`config.mk`:
```
export PLATFORM = asap7
export DESIGN_NAME = bcd_adder_seq
export DESIGN_NICKNAME = d
export VERILOG_FILES = /design/src/rtl/bcd_adder_seq.sv
export SDC_FILE = /design/constraint.sdc
export NUM_CORES = 1
export LEC_CHECK = 0
export ABC_AREA = 1
export CORE_AREA = 3 3 12.3 12.5
export CORNER = BC
export CTS_BUF_LIST = BUFx2_ASAP7_75t_R
export DETAILED_ROUTE_END_ITERATION = 8
export DIE_AREA = 0 0 15.3 15.5
export DONT_BUFFER_PORTS = 1
export GPL_TIMING_DRIVEN = 0
export PLACE_DENSITY_LB_ADDON = 0.2
export SLEW_MARGIN = 20
export SYNTH_ARGS = -nofsm -noshare
export SYNTH_HDL_FRONTEND = slang
export SYNTH_SLANG_ARGS = --single-unit
export TNS_END_PERCENT = 1
```
`constraint.sdc`:
```
# times in ps, capacitances in fF
create_clock -name clk -period 450 [get_ports clk]
set_clock_uncertainty 15 [all_clocks]
set_input_delay 0 -clock clk [delete_from_list [all_inputs] [get_ports clk]]
set_output_delay 0 -clock clk [all_outputs]
set_load 1 [all_outputs]
```
`src/rtl/bcd_adder_seq.sv`:
```
// Sequential packed-BCD adder/subtractor, one decimal digit per clock, LSD first.
// Optional input checking via `define BCD_INPUT_CHECK_EN (adds err output).
module bcd_adder_seq #(
    parameter int DIGITS = 4
) (
    input  logic                  clk,
    input  logic                  rst_n,
    input  logic                  start,
    input  logic                  sub,
    input  logic                  cin,
    input  logic [4*DIGITS-1:0]   a,
    input  logic [4*DIGITS-1:0]   b,
    output logic                  ready,
    output logic                  done,
    output logic [4*DIGITS-1:0]   sum,
`ifdef BCD_INPUT_CHECK_EN
    output logic                  err,
`endif
    output logic                  cout
);

    localparam int W  = 4 * DIGITS;
    localparam int IW = (DIGITS > 1) ? $clog2(DIGITS) : 1;

    localparam logic [1:0] S_IDLE = 2'd0;
    localparam logic [1:0] S_CALC = 2'd1;
    localparam logic [1:0] S_DONE = 2'd2;

    logic [1:0]    state;
    logic [IW-1:0] idx;
    logic [W-1:0]  a_q;
    logic [W-1:0]  b_q;
    logic          sub_q;
    logic          carry;

    logic [3:0]    a_i;
    logic [3:0]    b_i;
    logic [3:0]    bd;
    logic [4:0]    t;
    logic          gt9;
    logic [3:0]    digit;
    logic          last;

    assign ready = (state == S_IDLE);
    assign done  = (state == S_DONE);
    assign last  = (idx == IW'(DIGITS - 1));

    // Digit select is a decoded mux so every part-select index is constant.
    always_comb begin
        a_i = 4'd0;
        b_i = 4'd0;
        for (int i = 0; i < DIGITS; i++) begin
            if (idx == IW'(i)) begin
                a_i = a_q[4*i +: 4];
                b_i = b_q[4*i +: 4];
            end
        end
    end

    // Subtraction adds the 9's complement of b; the initial carry of ~cin
    // completes the 10's complement and folds in the borrow.
    always_comb begin
        bd    = sub_q ? (4'd9 - b_i) : b_i;
        t     = {1'b0, a_i} + {1'b0, bd} + {4'd0, carry};
        gt9   = (t > 5'd9);
        digit = gt9 ? (t[3:0] + 4'd6) : t[3:0];
    end

`ifdef BCD_INPUT_CHECK_EN
    logic bad;

    always_comb begin
        bad = 1'b0;
        for (int i = 0; i < DIGITS; i++) begin
            if ((a[4*i +: 4] > 4'd9) || (b[4*i +: 4] > 4'd9)) begin
                bad = 1'b1;
            end
        end
    end

    always_ff @(posedge clk) begin
        if (!rst_n) begin
            err <= 1'b0;
        end else if (state == S_IDLE && start) begin
            err <= bad;
        end
    end
`endif

    always_ff @(posedge clk) begin
        if (!rst_n) begin
            state <= S_IDLE;
            idx   <= '0;
            a_q   <= '0;
            b_q   <= '0;
            sub_q <= 1'b0;
            carry <= 1'b0;
            sum   <= '0;
            cout  <= 1'b0;
        end else begin
            case (state)
                S_IDLE: begin
                    if (start) begin
                        a_q   <= a;
                        b_q   <= b;
                        sub_q <= sub;
                        carry <= sub ? ~cin : cin;
                        idx   <= '0;
                        sum   <= '0;
                        cout  <= 1'b0;
                        state <= S_CALC;
                    end
                end
                S_CALC: begin
                    for (int i = 0; i < DIGITS; i++) begin
                        if (idx == IW'(i)) begin
                            sum[4*i +: 4] <= digit;
                        end
                    end
                    carry <= gt9;
                    if (last) begin
                        cout  <= gt9;
                        state <= S_DONE;
                    end else begin
                        idx <= idx + 1'b1;
                    end
                end
                S_DONE: begin
                    state <= S_IDLE;
                end
                default: begin
                    state <= S_IDLE;
                end
            endcase
        end
    end

endmodule

```
After elaboration in Yosys (flattened, before gate mapping)
Index checks and enable logic that the tools add are counted.
{"block": "totals", "wordCells": 68, "reg_bits": 55}
{"block": "op_classes", "order_cmp": 1, "n_addsub": 5, "reduce_logical": 11, "n_bitwise": 1, "mux": 28, "eq_ne": 11}
{"operator": "$mux 4", "count": 14}
{"operator": "$pmux 16 s2", "count": 1}
{"operator": "$mux 16", "count": 1}
{"operator": "$reduce_and 3->1", "count": 5}
{"operator": "$ne 2x2->1 const B", "count": 6}
{"operator": "$mux 2", "count": 4}
{"operator": "$pmux 2 s2", "count": 2}
{"operator": "$eq 2x2->1 const B", "count": 3}
{"operator": "$reduce_and 2->1", "count": 3}
{"operator": "$add 4x4->5", "count": 1}
{"operator": "$add 5x1->5", "count": 1}
{"operator": "$gt 5x4->1 const B", "count": 1}
{"operator": "$add 4x3->4 const B", "count": 1}
{"operator": "$eq 2x1->1 const B", "count": 2}
{"operator": "$logic_not 2->1", "count": 2}
{"operator": "$mux 1", "count": 4}
{"operator": "$pmux 1 s2", "count": 2}
{"operator": "$sub 4x4->4 const A", "count": 1}
{"operator": "$add 2x1->2 const B", "count": 1}
{"operator": "$reduce_bool 2->1", "count": 1}
{"operator": "$not 1->1", "count": 1}

Logic depth before layout (Yosys ltp)
Gate-level depths: netlist of run 1.
{"block": "logic_depth", "word_depth": 13, "ltp_mapped": 16, "ltp_nobuf": 15}

Worst setup path before layout of run 1
No wires, ideal clock.
{"block": "synth_timing", "path_kind": "register to register", "from": "register idx[1]", "to": "register sum[9]", "stages_incl_launch_ff": 16, "required_time_ps": 423.4, "setup_slack_ps": 43.0, "path_buffers": 1, "t_arrival_ps": 380.4, "setup_time_ps": 11.6, "path_cell_list": "DFFHQNx1 BUFx6f NAND2x1 INVx1 AO22x1 AO221x1 XOR2x2 FAx1 INVx1 FAx1 INVx1 OAI21x1 NAND2x1 AOI21x1 OAI21x1 AOI21x1"}
{"block": "synth_between", "elab_chain_len": 13}
{"element": "start, declared", "line": "30", "rtl": "logic [IW-1:0] idx;"}
{"element": "start signal, assigned", "line": "125", "rtl": "idx <= idx + 1'b1;"}
{"element": "$logic_not 2->1", "line": "53", "rtl": "if (idx == IW'(i)) begin"}
{"element": "$mux 4 (4 in a row)", "line": "53"}
{"element": "$sub 4x4->4", "line": "63", "rtl": "bd = sub_q ? (4'd9 - b_i) : b_i;"}
{"element": "$mux 4", "line": "63"}
{"element": "$add 4x4->5", "line": "64", "rtl": "t = {1'b0, a_i} + {1'b0, bd} + {4'd0, carry};"}
{"element": "$add 5x1->5", "line": "64"}
{"element": "$add 4x3->4 / $gt 5x4->1 (equally long branches)", "line": "66, 65"}
{"element": "$mux 4", "line": "66", "rtl": "digit = gt9 ? (t[3:0] + 4'd6) : t[3:0];"}
{"element": "$mux 4", "line": "116", "rtl": "if (idx == IW'(i)) begin"}
{"element": "$pmux 16 s2", "line": "101", "rtl": "case (state)"}
{"element": "end signal, assigned by index", "line": "117", "rtl": "sum[4*i +: 4] <= digit;"}
{"element": "end, declared", "line": "15", "rtl": "output logic [4*DIGITS-1:0] sum,"}
Several ways; a longest one is shown, not always the timed one. The select of a mux whose other input is x is not followed.
A chain may end at the register's enable or synchronous reset.

Worst setup path in the final report of run 1
{"block": "layout_timing", "from": "register idx[0]", "to": "register sum[2]"}
{"block": "layout_between", "elab_chain_len": 13}
{"element": "$logic_not 2->1", "line": "53, 116"}
{"element": "$mux 4 (4 in a row)", "line": "53"}
{"element": "$sub 4x4->4", "line": "63"}
{"element": "$mux 4", "line": "63"}
{"element": "$add 4x4->5", "line": "64"}
{"element": "$add 5x1->5", "line": "64"}
{"element": "$add 4x3->4 / $gt 5x4->1 (equally long branches)", "line": "66, 65"}
{"element": "$mux 4", "line": "66"}
{"element": "$mux 4", "line": "116"}
{"element": "$pmux 16 s2", "line": "101"}
Several ways; a longest one is shown, not always the timed one. The select of a mux whose other input is x is not followed.

==> run summary, run 1 <==
Mapped Area: 42.65 sq um
Synth Instances: 347
critical path's slowest cell: FAx1
crit path DAT: 452 ps
via count of the first global-routing pass: 3304
most common cell after layout, fill and taps aside: BUFx2
Post-Route Utilization: 0.7178
share of cells above drive strength 1: 0.5626
first-pass GRT wire length: 1609 microns
post-layout minimum cycle time: 427.8 ps
overflow left after global routing: 0
Mean Syn Cell Area: 0.1229 sq um
Hold Crit Class: in -> reg
DRT Wirelength: 1225 microns
worst-path cell chain: BUFx6f -> NAND2x1 -> INVx2 -> AO22x1 -> AO221x1 -> XOR2x2 -> FAx1 -> MAJx2 -> OA21x2 -> FAx1 -> INVx1 -> AOI21x1 -> OAI21x1 -> NAND2x1 -> AOI21x1 -> BUFx2
Power per Cell Area: 8524 mW/mm^2
clock slew at reported path FFs: 44 ps
synth warn: 1
die area: 237.2 sq um
Post-Syn Nets: 387
Final period util: 0.9507
Startpoint Class: flip-flop
Fmax: 2337 MHz
GRT Total Usage: 0.05199
Seq/Total Area, Yosys: 0.3761
Initial Util: 0.5031
most used flip-flop cell after synthesis: DFFHQNx1
H-tree levels: 2
setup TNS: 0 ps
root buffer cell: BUFx2
drt wl/cell: 1.929 microns
post-DR vias/cell: 6.238
Peak VDD IR: 2365 uV
Worst Path Max Fanout: 7
register area: 16.04 sq um
Die Wd: 15.30 microns
floorplan row count: 34
Hold Violations, Final: 1
Static Leak: 35.38 nW
max cap viols: 0
Yosys reg bits: 55
clock latency on the worst-skew pair: 47 ps
nets: 606
Inserted Clock Buffers: 5
status: finished with violations
CTS Sinks: 55
actual slew at the worst max-slew pin: 67.26 ps
area of the multi-input gates: 22.03 sq um
Crit. End Element: flip-flop
commonest non-fill, non-tap cells in the layout: 229 x BUFx2, 68 x OA21x2, 65 x INVx1
R2R Path End: sum[2]$_SDFFE_PN0P_
Top-Level Pins: 56
number of antenna diodes: 0
First-pass DRT Iterations: 3
worst reg2reg path depth: 16
Fillers: 377
Slew HR: 0.7898
max-slew violations: 0
Post-synth ARST share: 0
gpl congestion: 0.5442
clk buf depth: 2
DRC Markers: 0
total core area: 84.77 sq um
DIE HEIGHT: 15.50 microns
Routed Antenna Nets: 0
R2R Path Start: idx[0]$_SDFFE_PN0P_
DRT iter0 DRCs: 72
Reg2Reg Setup Slack: 22 ps
RSZ-0062 raised after global routing: false
Worst path max stage delay: 62 ps
Min Hold Slack: -30.83 ps
CP required: 474 ps
Area Growth Syn to Fin: 42.66%
violated checks: hold timing
dpl hpwl: 741.8 microns
CTS tree: done
via count: 3961
worst setup path start: idx[0]$_SDFFE_PN0P_
crit path kind: reg -> reg
post-synth cell types: 30
worst setup path end: sum[2]$_SDFFE_PN0P_
largest net degree at the start of global routing: 20
port bufs: 0
Final Setup Violations: 0
-- cells by family after synthesis --
family	count (synthesis)	synth area share
compound gates	157	0.3938
xor+xnor	3	0.01128
fa+ha+maj	4	0.01744
buf+inv	87	0.1074
flops	55	0.3761
simple gates	41	0.09402
-- worst max-delay path: cells and delay by family, from the launching register on --
kind,cells,cell delay [ps]
buffers and inverters,4,76
AOI/OAI and AO/OA,6,100
xor gates and xnor gates,1,27
DFF,1,44
adders and majority gates,3,110
and+or+nand+nor,2,43
-- registers in the layout (all words and copies together), names as in the netlist --
| register | cells |
|---|---|
| state | 2 |
| idx | 2 |
| a_q | 16 |
| cout | 1 |
| sum | 16 |
| sub_q | 1 |
| carry | 1 |
| b_q | 16 |
-- through the flow --
| step | hold WS [ps] | power, mW | std cells | instance area, sq um | setup WS (ps) |
|---|---|---|---|---|---|
| 6_report | -30.83 | 0.5186 | 635 | 60.84 | 22.17 |
| 5_1_grt | -32.72 | 0.5328 | 635 | 60.84 | 7.499 |
| 4_1_cts | -39.54 | 0.4825 | 525 | 52.77 | 4.772 |
| 3_5_place_dp | -9.199 | 0.3707 | 415 | 44.63 | 5.601 |
| 3_3_place_gp | -9.289 | 0.3691 | 415 | 44.63 | 6.343 |
| 2_1_floorplan | -9.429 | 0.3558 | 347 | 42.65 | 42.95 |
-- power breakdown --
part           leakage, nW  total (mW)  internal [mW]  switching, mW
clock network        0.495      0.0928         0.0228         0.0700
registers             8.87       0.216          0.207        0.00920
logic                 26.0       0.210          0.103          0.106
total                 35.4       0.519          0.333          0.185
-- cells in the mapped netlist (2+ instances only) --
library cell	n	area, sq um
NAND3x1	2	0.3208
DFFHQNx1	55	16.04
AND2x2	3	0.2624
AOI21x1	39	4.549
NOR2x1	15	1.312
NOR3x1	2	0.3208
AO32x1	2	0.2333
FAx1	3	0.6124
OAI21x1	16	1.866
XOR2x2	2	0.3208
AO21x1	25	2.187
INVx2	2	0.1166
INVx1	66	2.887
NAND2x1	10	0.8748
BUFx2	15	1.094
AO221x1	2	0.2916
BUFx6f	2	0.2916
OA21x2	68	6.940
AO22x1	2	0.2624
AND3x1	6	0.5249
-- cell type report --
cell class	instances	area share
clock buffers	5	0.005991
repair buffers	212	0.2547
flip-flops and latches	55	0.2636
clock inverters	3	0.005512
well taps	68	0.03259
plain buffers	17	0.02277
multi-input cells	205	0.3621
inverters	70	0.05272
-- worst min path at each step --
stage	start	to	depth (start not counted)
2_1_floorplan	b[7]	b_q[7]$_SDFFE_PN0P_	1
3_3_place_gp	a[4]	a_q[4]$_SDFFE_PN0P_	1
3_5_place_dp	a[4]	a_q[4]$_SDFFE_PN0P_	1
4_1_cts	b[10]	b_q[10]$_SDFFE_PN0P_	3
5_1_grt	cin	carry$_SDFFE_PN0P_	4
6_report	cin	carry$_SDFFE_PN0P_	4
-- per-layer routing --
metal	global-route usage	wire (microns)	up-vias	share of wire
M1	-	-	1568	-
M2	0.1006	409	2148	0.33
M3	0.1069	633	208	0.52
M4	0.02881	136	37	0.11
M5	0.01606	46	0	0.038
M6	0	0	0	0
M7	0	0	-	0
-- timing repair --
item                       4_1_cts  5_1_grt
setup endpoints to repair        0       12
setup buffers                    0        3
hold buffers                   102      107
resized for setup                0        1
hold endpoints to repair        55       28
Power figures use the tool's default switching activity.
==> run 2: changes to the inputs <==
--- a/config.mk
+++ b/config.mk
@@ -6,11 +6,11 @@
 export NUM_CORES = 1
 export LEC_CHECK = 0
 export ABC_AREA = 1
-export CORE_AREA = 3 3 12.3 12.5
+export CORE_AREA = 1.5 1.5 10.8 11
 export CORNER = BC
 export CTS_BUF_LIST = BUFx2_ASAP7_75t_R
 export DETAILED_ROUTE_END_ITERATION = 8
-export DIE_AREA = 0 0 15.3 15.5
+export DIE_AREA = 0 0 12.3 12.5
 export DONT_BUFFER_PORTS = 1
 export GPL_TIMING_DRIVEN = 0
 export PLACE_DENSITY_LB_ADDON = 0.2
==> run summary, run 2 (synthesized netlist as in run 1, its figures left out) <==
clock slew at reported path FFs: 39 ps
wire length on M2: 402 microns
Reg2Reg Setup Slack: 16 ps
die area: 153.8 sq um
via count of the first global-routing pass: 3225
Clk pwr share: 0.172
Inserted Clock Buffers: 5
post-layout minimum cycle time: 433.7 ps
GRT Total Usage: 0.07521
Final period util: 0.9638
Startpoint Class: flip-flop
port bufs: 0
Fmax: 2306 MHz
root buffer cell: BUFx2
Post-Route Utilization: 0.7141
Die Wd: 12.30 microns
worst hold path depth: 6
Reg power frac: 0.425
Min Hold Slack: 3.316 ps
max-slew violations: 0
Slew HR: 0.7899
CTS Sinks: 55
Hold Crit Class: in -> reg
Setup WS post-layout: 16.29 ps
drt wl/cell: 1.812 microns
CTS tree: done
Worst path max stage delay: 61 ps
DRC Markers: 0
H-tree levels: 2
share of cells above drive strength 1: 0.5601
worst-path cell chain: BUFx6f -> NAND2x1 -> INVx1 -> AO22x1 -> AO221x1 -> XOR2x2 -> FAx1 -> MAJx2 -> OA21x2 -> FAx1 -> INVx1 -> NAND2x1 -> AOI21x1 -> OAI21x1 -> AOI21x1
DRT Wirelength: 1149 microns
Top-Level Pins: 56
critical path's slowest cell: FAx1
gpl congestion: 0.5444
post-route non-filler standard cell count: 634
max cap viols: 0
RSZ-0062 raised after global routing: false
crit path kind: reg -> reg
status: complete, no violations
Crit. End Element: flip-flop
clk buf depth: 2
dpl ws: 1.475 ps
DIE HEIGHT: 12.50 microns
Buf/Inv on CP: 3
largest net degree at the start of global routing: 19
first-pass GRT wire length: 1501 microns
CTS resizes: 0
DR WL M4: 118 microns
commonest non-fill, non-tap cells in the layout: 230 x BUFx2, 68 x OA21x2, 66 x INVx1
Largest regs: a_q: 16 flops, b_q: 16 flops, sum: 16 flops
net switching power: 0.1805 mW
Area Growth Syn to Fin: 42.77%
Routed Antenna Nets: 0
Power per Cell Area: 8352 mW/mm^2
Logic pwr share: 0.403
worst reg2reg path depth: 15
Final Setup Violations: 0
overflow left after global routing: 0
DRT iter0 DRCs: 67
Net Sw Frac: 0.3550
post-DR vias/cell: 6.254
nets: 605
First-pass DRT Iterations: 4
clock latency on the worst-skew pair: 46 ps
Initial Util: 0.5002
Hold Violations, Final: 0
Fillers: 388
Static Leak: 35.18 nW
number of antenna diodes: 0
total core area: 85.26 sq um
CP Depth: 15
CP required: 469 ps
Worst path top cell family by delay: compound AO/OA/AOI/OAI gates
uppermost layer routed: M5
floorplan row count: 34
actual slew at the worst max-slew pin: 67.22 ps
via count: 3965
dpl hpwl: 657 microns
Worst Path Max Fanout: 8
wire length on M3: 598 microns
crit path DAT: 452 ps
Pint: 0.3279 mW
Peak VDD IR: 2652 uV
most common cell after layout, fill and taps aside: BUFx2
Placed Cells: 415
setup TNS: 0 ps
[run 2: cell count changes in the layout (fill, tap and decap cells not counted)]
cell / previous run / this run
CKINVDCx6p67: 0 / 1
BUFx3: 3 / 1
INVx8: 1 / 0
BUFx2: 229 / 230
INVx5: 2 / 1
INVx1: 65 / 66
[run 2: tightest hold or removal path, stage by stage]
cell	delay [ps]
BUFx2	11
BUFx2	12
BUFx2	14
OA21x2	16
BUFx2	12
BUFx2	12
[run 2: power groups by stage]
stage / clock network (mW) / logic, mW / registers, mW
6_report: 0.0875 / 0.205 / 0.216
5_1_grt: 0.0921 / 0.214 / 0.217
4_1_cts: 0.0881 / 0.174 / 0.216
3_5_place_dp: 0 / 0.148 / 0.222
3_3_place_gp: 0 / 0.146 / 0.222
2_1_floorplan: 0 / 0.135 / 0.221
[run 2: cell type report]
cell class                      instances  area, sq um  share of cell area
Sequential cell                        55        16.04              0.2634
Tap cell                               68        1.983             0.03257
Clock buffer                            5       0.3645            0.005987
Multi-Input combinational cell        205        22.03              0.3618
Clock inverter                          3       0.4957            0.008142
Buffer                                 17        1.385             0.02275
Timing Repair Buffer                  211        15.40              0.2529
Inverter                               70        3.193             0.05244
[run 2: path summary, 6_finish.rpt]
check                  startpoint              endpoint
min                           sub    sub_q$_SDFFE_PN0P_
max reg2reg   idx[1]$_SDFFE_PN0P_   sum[1]$_SDFFE_PN0P_
max           idx[1]$_SDFFE_PN0P_   sum[1]$_SDFFE_PN0P_
min reg2reg  sum[15]$_SDFFE_PN0P_  sum[15]$_SDFFE_PN0P_
[run 2: what timing repair did]
action,in CTS,in global routing
endpoints found under the hold margin,55,27
setup buffers,0,1
hold buffers,104,106
endpoints found under the setup margin,0,12
[run 2: per-layer routing]
| metal | global-route usage | up-vias |
|---|---|---|
| M7 | 0 | - |
| M6 | 0 | 0 |
| M5 | 0.01880 | 0 |
| M4 | 0.02632 | 32 |
| M3 | 0.1562 | 253 |
| M2 | 0.1624 | 2114 |
| M1 | - | 1566 |
[run 2: through the flow]
step,power [mW],area (sq um)
after floorplan,0.3558,42.65
after global placement,0.3685,44.63
after detailed placement,0.3700,44.63
after CTS,0.4774,53.07
after global routing,0.5230,60.89
final,0.5085,60.89
==> run 3: changes to the inputs <==
--- a/config.mk
+++ b/config.mk
@@ -6,14 +6,15 @@
 export NUM_CORES = 1
 export LEC_CHECK = 0
 export ABC_AREA = 1
+export BUFFER_PORTS_ARGS = -buffer_cell BUFx4_ASAP7_75t_R
 export CORE_AREA = 1.5 1.5 10.8 11
 export CORNER = BC
 export CTS_BUF_LIST = BUFx2_ASAP7_75t_R
 export DETAILED_ROUTE_END_ITERATION = 8
 export DIE_AREA = 0 0 12.3 12.5
-export DONT_BUFFER_PORTS = 1
 export GPL_TIMING_DRIVEN = 0
 export PLACE_DENSITY_LB_ADDON = 0.2
+export SKIP_LAST_GASP = 1
 export SLEW_MARGIN = 20
 export SYNTH_ARGS = -nofsm -noshare
 export SYNTH_HDL_FRONTEND = slang
==> run summary, run 3 (synthesized netlist as in run 1, its figures left out) <==
nets: 592
Crit. End Element: flip-flop
DRT iter0 DRCs: 77
DRC Markers: 0
largest net degree at the start of global routing: 18
Min Hold Slack: 4.241 ps
overflow left after global routing: 0
Hold Violations, Final: 0
post-DR vias/cell: 6.071
dpl ws: 5.196 ps
Reg2Reg Setup Slack: 17 ps
via count: 3770
Die Wd: 12.30 microns
CTS resizes: 0
WHS Endpoint: idx[0]$_SDFFE_PN0P_
dpl hpwl: 675.5 microns
Worst Path Max Fanout: 7
Hold Crit Class: in -> reg
max-slew violations: 0
Slew HR: 0.7943
total core area: 85.26 sq um
crit path DAT: 455 ps
first-pass GRT wire length: 1570 microns
Initial Util: 0.5002
drt wl/cell: 1.660 microns
crit path kind: reg -> reg
Logic pwr share: 0.409
floorplan row count: 34
status: complete, no violations
Inserted Clock Buffers: 5
via count of the first global-routing pass: 3501
worst hold path depth: 6
clock slew at reported path FFs: 39 ps
Fillers: 425
Pint: 0.3356 mW
Routed Antenna Nets: 0
Reg power frac: 0.422
max cap viols: 0
CP required: 472 ps
CTS tree: done
setup TNS: 0 ps
Setup WS post-layout: 16.86 ps
actual slew at the worst max-slew pin: 65.82 ps
commonest non-fill, non-tap cells in the layout: 161 x BUFx2, 68 x OA21x2, 66 x INVx1
most common cell after layout, fill and taps aside: BUFx2
clock latency on the worst-skew pair: 44 ps
Largest regs: a_q: 16 flops, b_q: 16 flops, sum: 16 flops
H-tree levels: 2
root buffer cell: BUFx2
Final period util: 0.9625
die area: 153.8 sq um
R2R Path End: carry$_SDFFE_PN0P_
Fmax: 2309 MHz
Post-Route Utilization: 0.7196
clk buf depth: 2
Final Setup Violations: 0
Net Sw Frac: 0.3426
Peak VDD IR: 2579 uV
number of antenna diodes: 0
Worst Hold Launch: rst_n
Static Leak: 36.28 nW
port bufs: 55
R2R Path Start: idx[0]$_SDFFE_PN0P_
post-layout minimum cycle time: 433.1 ps
Clk pwr share: 0.169
Startpoint Class: flip-flop
CTS Sinks: 55
share of cells above drive strength 1: 0.5497
net switching power: 0.1749 mW
GRT Total Usage: 0.07753
RSZ-0062 raised after global routing: false
Top-Level Pins: 56
worst reg2reg path depth: 15
Power per Cell Area: 8322 mW/mm^2
First-pass DRT Iterations: 3
gpl congestion: 0.5104
DIE HEIGHT: 12.50 microns
Area Growth Syn to Fin: 43.86%
DRT Wirelength: 1031 microns
-- run 3: power groups by stage --
stage                     sequential [mW]  clock, mW  combinational, mW
final                               0.216     0.0862              0.209
after global routing                0.217     0.0906              0.218
after CTS                           0.216     0.0863              0.194
after detailed placement            0.222          0              0.171
after global placement              0.222          0              0.169
after floorplan                     0.221          0              0.135
-- run 3: what timing repair did --
action / 4_1_cts / 5_1_grt
hold endpoints to repair: 48 / 45
setup buffers: 0 / 3
setup endpoints to repair: 0 / 13
hold buffers: 104 / 36
-- run 3: worst max path at each step --
| stage | to | from | slack (ps) | depth (start not counted) |
|---|---|---|---|---|
| after global placement | sum[5]$_SDFFE_PN0P_ | idx[1]$_SDFFE_PN0P_ | 7 | 15 |
| final | carry$_SDFFE_PN0P_ | idx[0]$_SDFFE_PN0P_ | 17 | 15 |
| after detailed placement | sum[5]$_SDFFE_PN0P_ | idx[0]$_SDFFE_PN0P_ | 5 | 15 |
| after global routing | sum[5]$_SDFFE_PN0P_ | idx[0]$_SDFFE_PN0P_ | 3 | 15 |
| after CTS | sum[5]$_SDFFE_PN0P_ | idx[0]$_SDFFE_PN0P_ | 6 | 15 |
| after floorplan | sum[9]$_SDFFE_PN0P_ | idx[1]$_SDFFE_PN0P_ | 43 | 15 |
-- run 3: through the flow --
step	std cells	power, mW	cell area, sq um
2_1_floorplan	347	0.3558	42.65
5_1_grt	621	0.5253	61.35
6_report	621	0.5106	61.35
3_3_place_gp	470	0.3909	50.24
3_5_place_dp	470	0.3928	50.24
4_1_cts	582	0.4962	58.47
-- run 3: per-layer routing --
layer	vias to the layer above	GRT usage	wire length, microns
M1	1540	-	-
M2	2017	0.1617	374
M3	182	0.1707	543
M4	31	0.02267	81
M5	0	0.01771	32
M6	0	0	0
M7	-	0	0
-- run 3: final cells by class --
cell class / count / area, sq um / area share
buffer: 17 / 1.385 / 0.02258
clock buffer: 6 / 0.4374 / 0.007129
clock inverter: 2 / 0.2041 / 0.003327
inverter: 70 / 3.193 / 0.05204
multi-input combinational: 205 / 22.03 / 0.3591
sequential: 55 / 16.04 / 0.2614
tap: 68 / 1.983 / 0.03232
timing repair buffer: 198 / 16.08 / 0.2621
-- run 3: worst max-delay path, stage by stage (launching register included) --
cell and delay (ps):
DFFHQNx1 44, BUFx6f 18, NAND2x1 25, INVx1 28, AO22x1 27, AO221x1 23
XOR2x2 27, FAx1 21, MAJx2 27, OA21x2 18, FAx1 60, INVx1 25
NAND2x1 15, AO21x1 24, AOI21x1 10, BUFx2 14
